<file path="src/rtl/camera_capture_sequencer.sv">
// Single-frame capture sequencer for the camera frame buffer.
// Gates buffer writes for exactly one whole frame, counts captured words,
// then serves byte-granular read addresses for SPI readback.
//
// state       | meaning
// ------------+-------------------------------------------------------
// S_IDLE      | waiting for a capture request
// S_ARMED     | request seen, waiting for the next frame_valid rise
// S_CAPTURING | write gate open until frame_valid falls
// S_DONE      | frame captured, readback address stepping allowed
module camera_capture_sequencer #(
    parameter int ADDR_WIDTH = 14,
    parameter int MAX_WORDS  = 10000
) (
    input  logic                  clock_in,
    input  logic                  reset_in,
    input  logic                  capture_request_in,
    input  logic                  abort_in,
    input  logic                  frame_valid_in,
    input  logic                  pixel_write_enable_in,
    output logic                  buffer_write_enable_out,
    input  logic                  read_next_in,
    output logic [ADDR_WIDTH-1:0] buffer_read_address_out,
    output logic [1:0]            byte_select_out,
    output logic [15:0]           bytes_available_out,
    output logic                  capture_busy_out,
    output logic                  capture_done_out,
    output logic                  overflow_out
);

    // MAX_WORDS*4 fits in 16 bits, so 14 bits always hold the word count.
    localparam logic [13:0] MAX_W = 14'(MAX_WORDS);

    typedef enum logic [1:0] {
        S_IDLE      = 2'd0,
        S_ARMED     = 2'd1,
        S_CAPTURING = 2'd2,
        S_DONE      = 2'd3
    } state_t;

    state_t      state_q, state_d;
    logic        fv_q, fv_d;
    logic [13:0] words_written_q, words_written_d;
    logic [15:0] bytes_read_q, bytes_read_d;
    logic        overflow_q, overflow_d;

    logic        rise, fall;
    logic        room;
    logic [15:0] bytes_captured;

    assign rise           = frame_valid_in & ~fv_q;
    assign fall           = ~frame_valid_in & fv_q;
    assign room           = (words_written_q < MAX_W);
    assign bytes_captured = {words_written_q, 2'b00};

    // Next-state, counter updates and the zero-latency write gate.
    always_comb begin
        state_d                 = state_q;
        fv_d                    = frame_valid_in;
        words_written_d         = words_written_q;
        bytes_read_d            = bytes_read_q;
        overflow_d              = overflow_q;
        buffer_write_enable_out = 1'b0;

        if (abort_in) begin
            // Abort beats a simultaneous request or write; overflow is kept.
            state_d         = S_IDLE;
            words_written_d = '0;
            bytes_read_d    = '0;
        end else begin
            unique case (state_q)
                S_IDLE: begin
                    if (capture_request_in) begin
                        state_d         = S_ARMED;
                        words_written_d = '0;
                        bytes_read_d    = '0;
                        overflow_d      = 1'b0;
                    end
                end
                S_ARMED: begin
                    // Only a fresh rise starts capture, so a frame already
                    // in progress on arming is skipped entirely.
                    if (rise) state_d = S_CAPTURING;
                end
                S_CAPTURING: begin
                    if (pixel_write_enable_in) begin
                        if (room) begin
                            buffer_write_enable_out = 1'b1;
                            words_written_d         = words_written_q + 14'd1;
                        end else begin
                            overflow_d = 1'b1;
                        end
                    end
                    if (fall) state_d = S_DONE;
                end
                S_DONE: begin
                    if (capture_request_in) begin
                        state_d         = S_ARMED;
                        words_written_d = '0;
                        bytes_read_d    = '0;
                        overflow_d      = 1'b0;
                    end else if (read_next_in && (bytes_read_q < bytes_captured)) begin
                        bytes_read_d = bytes_read_q + 16'd1;
                    end
                end
                default: state_d = S_IDLE;
            endcase
        end
    end

    // State and counter registers.
    always_ff @(posedge clock_in or posedge reset_in) begin
        if (reset_in) begin
            state_q         <= S_IDLE;
            fv_q            <= 1'b0;
            words_written_q <= '0;
            bytes_read_q    <= '0;
            overflow_q      <= 1'b0;
        end else begin
            state_q         <= state_d;
            fv_q            <= fv_d;
            words_written_q <= words_written_d;
            bytes_read_q    <= bytes_read_d;
            overflow_q      <= overflow_d;
        end
    end

    assign buffer_read_address_out = bytes_read_q[ADDR_WIDTH+1:2];
    assign byte_select_out         = bytes_read_q[1:0];
    assign bytes_available_out     = (state_q == S_DONE) ? (bytes_captured - bytes_read_q) : 16'd0;
    assign capture_busy_out        = (state_q == S_ARMED) || (state_q == S_CAPTURING);
    assign capture_done_out        = (state_q == S_DONE);
    assign overflow_out            = overflow_q;

endmodule

</file>
<file path="config.mk">
export PLATFORM = ihp-sg13g2
export DESIGN_NAME = camera_capture_sequencer
export DESIGN_NICKNAME = d
export VERILOG_FILES = /design/src/rtl/camera_capture_sequencer.sv
export SDC_FILE = /design/constraint.sdc
export NUM_CORES = 1
export LEC_CHECK = 0
export ABC_AREA = 1
export BUFFER_PORTS_ARGS = -buffer_cell sg13g2_buf_2
export CORE_UTILIZATION = 53
export DETAILED_ROUTE_END_ITERATION = 7
export PLACE_DENSITY = 0.82
export SYNTH_ARGS = -nofsm -noshare
export SYNTH_HDL_FRONTEND = slang
export SYNTH_SLANG_ARGS = --single-unit
</file>
<file path="constraint.sdc">
create_clock -name clock_in -period 1.6 [get_ports clock_in]
set_input_delay 0.16 -clock clock_in [delete_from_list [all_inputs] [get_ports clock_in]]
set_output_delay 0.16 -clock clock_in [all_outputs]
set_load 0.01 [all_outputs]
</file>
After elaboration in Yosys (flattened, before gate mapping)
Index checks and enable logic that the tools add are counted.

storage, ports and cells
  word-level logic and storage cells = 63
  bits of input ports = 7
  output and inout bits = 36
  register bits after elaboration = 34

cells by class
  reduce and logical (&&, ||, !) cells = 11
  bitwise gates (word level) = 5
  multiplexer cells = 24
  $lt $le $gt $ge = 2
  add/subtract/negate cells = 3
  equal/unequal tests = 13

operators with widths
  cell                                                 number
  2-to-1 mux 16 bit                                    5
  2-to-1 mux 14 bit                                    4
  one-hot mux 16 bit (2 select lines)                  1
  one-hot mux 14 bit (2 select lines)                  1
  adder 16 x 1 -> 16 bit, second input constant        1
  less-than comparator 16 bit                          1
  subtractor 16 bit                                    1
  != test 3 bit, second input constant                 5
  adder 14 x 1 -> 14 bit, second input constant        1
  less-than comparator 14 bit, second input constant   1
  2-to-1 mux 2 bit                                     4
  2-to-1 mux 1 bit                                     7
  one-hot mux 2 bit (3 select lines)                   1
  AND reduction 3 bit                                  2
  nonzero test 3 bit                                   2
  AND reduction 5 bit                                  1
  equality test 2 bit, second input constant           2
  != test 2 bit, second input constant                 2
  != test 4 x 3 -> 1 bit, second input constant        1
  AND reduction 4 bit                                  1
  != test 3 x 1 -> 1 bit, second input constant        1
  NOT 1 bit                                            3
  AND 1 bit                                            2
  equality test 2 x 1 -> 1 bit, second input constant  1
  7 further kinds                                      7

Longest topological paths before layout
  word-level depth = 6
  depth in mapped cells = 22
  gate-level depth less buffers = 22

Worst setup path before layout
No wires, ideal clock.

  kind = flip-flop to flip-flop
  start point = register bytes_read_q[0]
  end point = register bytes_read_q[15]
  setup slack = -19 ps
  clock period less this slack = 1619 ps
  library setup time = 118 ps
  buffers on the path = 0
  data arrival time = 1500 ps
  required time = 1482 ps
  stages on the path, launching flop included = 19
  cells stage by stage = dfrbpq_1 > nand2_1 > nor2b_2 > nand2_2 > nor2_2 > nand2_1 > nor2_2 > nand2_2 > nor2_2 > nand2_1 > nor2b_2 > nand2_2 > nor2b_2 > nand2_1 > nor2_2 > nor2_1 > nor3_1 > nand3_1 > nand2_1

on the way
  word-level cells in the longest chain between the ends = 5
  elaborated cells on any way between the ends = 9
  those cells by class = add/sub: 1; order compare: 1; eq/ne: 1; mux: 4; reduce/logical: 2

ends and longest elaborated chain
  what                                 line  text
  start, declared                      44    logic [15:0] bytes_read_q, bytes_read_d;
  start signal, assigned               123   bytes_read_q <= bytes_read_d;
  adder 16 x 1 -> 16 bit               103   bytes_read_d = bytes_read_q + 16'd1;
  2-to-1 mux 16 bit                    102   end else if (read_next_in && (bytes_read_q < bytes_captured)) begin
  2-to-1 mux 16 bit                    97    if (capture_request_in) begin
  one-hot mux 16 bit (2 select lines)  71    unique case (state_q)
  2-to-1 mux 16 bit                    65    if (abort_in) begin

Several ways; a longest one is shown, not always the timed one. The select of a mux whose other input is x is not followed.
A chain may end at the register's enable or synchronous reset.

Worst setup path after layout
  start point = register words_written_q[1]
  end point = register bytes_read_q[13]

on the way
  word-level cells in the longest chain between the ends = 4

ends and longest elaborated chain
  what                              line  text
  start, declared                   43    logic [13:0] words_written_q, words_written_d;
  start signal, assigned            122   words_written_q <= words_written_d;
  less-than comparator 16 bit       102
  logical AND 1 bit                 102
  != test 4 x 3 -> 1 bit (no line)  n/a
  AND reduction 3 bit (no line)     n/a

Every way passes these cells.

==> results summary <==
Compared with the post-synthesis result, the final layout area differs by 33.81%. Clock tree synthesis selected as its root buffer the cell sg13g2_buf_4. The top-level port count came out at 43. The cell type of the slowest stage on the worst timing path is sg13g2_dfrbpq_2. The top achievable clock speed is 556.0 MHz. The final routed wire length divided by cell count is 20.91 µm. The clock tree from TritonCTS is built.

The worst setup slack before clock tree synthesis is -78.37 ps. The most common flop cell mapped by yosys is sg13g2_dfrbpq_1. The proportion of layout cells with a drive suffix above 1 is 30.84%. The worst setup path is launched from a flop. The commonest cells after synthesis are sg13g2_nand2_1, sg13g2_inv_1, sg13g2_nor2_1.

The detailed-routing iteration count for the pre-antenna-repair pass came out at 5. The wire length reported by the detailed router is 12000 µm. The clock tree skew after final layout came out at 5.848 ps. The portion of synthesized cell area occupied by the leading cell type came out at 34.68%. By area the synthesized netlist is led by sg13g2_dfrbpq_1, sg13g2_nand2_1, sg13g2_nand2_2. The post-route DRC violation count is 0. The repair_antennas step left the layout with diodes totalling 0. The total clock buffers created by CTS is 9. Registers are responsible for 49.3% of the overall power.

Among cell families on the critical path, the largest total delay comes from simple AND/OR/NAND/NOR gates. The estimated wirelength of the detail-placed design is 8187 µm. The maximum number of pins on one net before global-route repair is 9. The number of clock sinks came out at 34. After synthesis, flip-flops and latches occupy 34.68% of the total area. The number of synthesized register bits came out at 34.

The post-route clock period utilization is 112.4%. The post-synth design cell area came out at 4803 µm². Summing internal, switching and leakage power gives 2.497 mW. The final count of pins violating max slew is 0. The arrival time reported for the critical path endpoint is 1910 ps. The clock network accounts for 18.3% of the total power. The internal power came out at 1.768 mW.

After filler insertion, the fill cell instance count of the layout stands at 406. The number of global-route vias before repair came out at 3126. For this run, the slowest stage of the critical path takes 220 ps. The initial antenna violation count came out at 0.

The number of DRC violations after detailed-routing iteration 0 came out at 221. The area enclosed by the die boundary came out at 16950 µm². The tightest min-delay check is of the in2reg type. Dividing total power by cell area gives a power density of 388.5 nW/µm². Together, buffers and inverters on the worst path number 4.

The critical path is of the reg2reg type. The final critical-path required period is 1798 ps. Using the TritonRoute via totals, the vias-per-cell ratio works out to 5.690.

The final count of negative-setup-slack endpoints is 27. The combinational fraction of design power is 32.4%. The capturing element type of the critical path is a flop. The number of rows in the core area is 24.

The die outline height is 130.2 µm. Across the VDD grid, the largest voltage drop is 8.147 mV. The initial core utilization came out at 55.99%. The register clock-pin slew on the reported worst setup and hold paths is 40 ps. The number of buffers inserted by port buffering is 42. The max-slew headroom at the worst pin is 90.69%. The net count after synthesis came out at 407.

At the later pin of the worst-skew pair, clock insertion delay measures 230 ps. The static leakage power is 176.0 nW. The leftover overflow at the end of global routing came out at 0. The library cell appearing most often on the critical path is sg13g2_nand2_2. The slack of the critical path came out at -198.5 ps. The checks that failed: negative setup slack.

The number of max-fanout violations in the final report was 0. The H-tree was split into 3 levels. In this run switching power makes up 29.19% of total power. Setup repair after global routing could not meet its margin everywhere. The cell type contributing the most total cell area after synthesis is sg13g2_dfrbpq_1. Traced cell by cell, the critical path runs through inv_4 -> nor2_2 -> inv_2 -> nand2_2 -> buf_1 -> nand3_1 -> nand2_2 -> nand2_2 -> nand2_2 -> nand2_2 -> nand2_2 -> nand2_2 -> nand2_2 -> nand2_2 -> nand2_2 -> nand3_1 -> nand2_1 -> nand2_2 -> nand2_2 -> nand2_2 -> buf_8 -> nand2_1 -> nand2_1. The distinct cell type count after synthesis is 28. The maximum net fanout on the critical path is 7.

The die boundary width came out at 130.2 µm. The wire length of the first global-routing pass is 19200 µm. The routability-driven placement congestion ratio came out at 0.4879. The measured slew at the worst slew-check pin came out at 233.5 ps. Tap insertion was completed with 0 tapcells. The count of final hold-check violations came out at 0. Synthesis handed over a netlist of 400 instances. The average size of a mapped cell is 12.01 µm².

The count of synthesis-stage warnings from yosys is 1. The net load switching power is 728.9 µW. By instance count, the leading cell after synthesis is sg13g2_nand2_1. The global-route usage over all layers is 9.741%. The max-cap violation count came out at 0. The count of nets left with antenna violations after detail routing is 0. In this run the register-to-register setup slack is -200 ps. The worst-case clock buffer depth came out at 2.

The overall via count from detail_route is 3266. The flow ran to the end, but the final reports show violations. The final layout contains 576 nets.

The core area is 8578 µm². The worst path required time came out at 1710 ps.
## path summary, 6_finish.rpt
path	depth (start not counted)	start	to
max reg2reg	23	words_written_q[1]	bytes_read_q[13]
min	3	pixel_write_enable_in	overflow_out
min in group asynchronous	2	reset_in	words_written_q[1]
max	23	words_written_q[1]	bytes_read_q[13]
min reg2reg	2	overflow_out	overflow_out
max in group asynchronous	4	reset_in	words_written_q[3]
## layout make-up
type	count	area (µm²)	area share (%)
clock buffers	10	137.9	2.146
clock inverters	6	32.66	0.5082
flip-flops and latches	34	1677	26.09
repair buffers	164	1403	21.82
inverters	61	373.8	5.816
multi-input cells	299	2803	43.62
## what timing repair did
action / in CTS / in global routing
pin swaps: 12 / 18
hold buffers: 0 / 1
gates resized for setup: 28 / 24
setup buffers: 61 / 24
endpoints found under the setup margin: 26 / 34
endpoints found under the hold margin: 0 / 1
## metal layers
layer   vias up  wire (µm)  global-route usage, %
Metal1     1651          -                      -
Metal2     1444       6475                  26.91
Metal3      171       4617                  13.08
Metal4        0        907                 0.9044
Metal5        -          0                      0
## power groups by stage
stage               clock (mW)  combinational, mW  sequential [mW]
floorplan                    0              0.412             1.25
global placement             0              0.625             1.24
detailed placement           0              0.638             1.24
CTS                      0.454              0.743             1.23
global route             0.502              0.879             1.23
finish                   0.456              0.809             1.23
## sequential cells by signal, summed over array words and instances, names as in the netlist
signal	count
bytes_read_q	16
words_written_q	14
state_q	2
fv_q	1
overflow_out	1
## layout by cell type, fill, tap and decap left out, types with 6 or more instances in the layout
cell,n
sg13g2_o21ai_1,30
sg13g2_nand2_1,41
sg13g2_nor2_2,18
sg13g2_inv_2,17
sg13g2_buf_4,10
sg13g2_buf_8,6
sg13g2_buf_2,54
sg13g2_nand3_1,36
sg13g2_nor3_1,17
sg13g2_nor2b_1,10
sg13g2_a21oi_1,21
sg13g2_buf_1,103
sg13g2_dfrbpq_1,28
sg13g2_nand2_2,56
sg13g2_nor2_1,41
sg13g2_dfrbpq_2,6
sg13g2_inv_1,48
## logic make-up (layout without fill, tap and decap cells)
family / count (synthesis) / in the layout / share of synthesized area [%]
and+or+nand+nor: 235 / 235 / 43.14
buffers and inverters: 67 / 241 / 8.916
AOI/OAI and AO/OA: 57 / 57 / 11.07
DFF: 34 / 34 / 34.68
xor gates and xnor gates: 6 / 6 / 1.813
muxes: 1 / 1 / 0.3778
## stage by stage
| step | cell area [µm²] | std cells | util (%) | hold WS [ps] | setup TNS (ps) |
|---|---|---|---|---|---|
| 6_report | 6427 | 574 | 74.92 | 130.8 | -4277 |
| 5_1_grt | 6427 | 574 | 74.92 | 117.0 | -8196 |
| 4_1_cts | 6394 | 584 | 74.53 | 18.72 | -2383 |
| 3_5_place_dp | 5703 | 512 | 66.48 | 260.5 | -690.6 |
| 3_3_place_gp | 5703 | 512 | 66.48 | 257.5 | -32.68 |
| 2_1_floorplan | 4806 | 400 | - | 192.2 | 0 |
## worst min-delay path: stages
cell	delay, ps
sg13g2_buf_2	70
sg13g2_nand2_1	40
sg13g2_o21ai_1	50
Note: power is estimated with default switching activity, not from simulation.
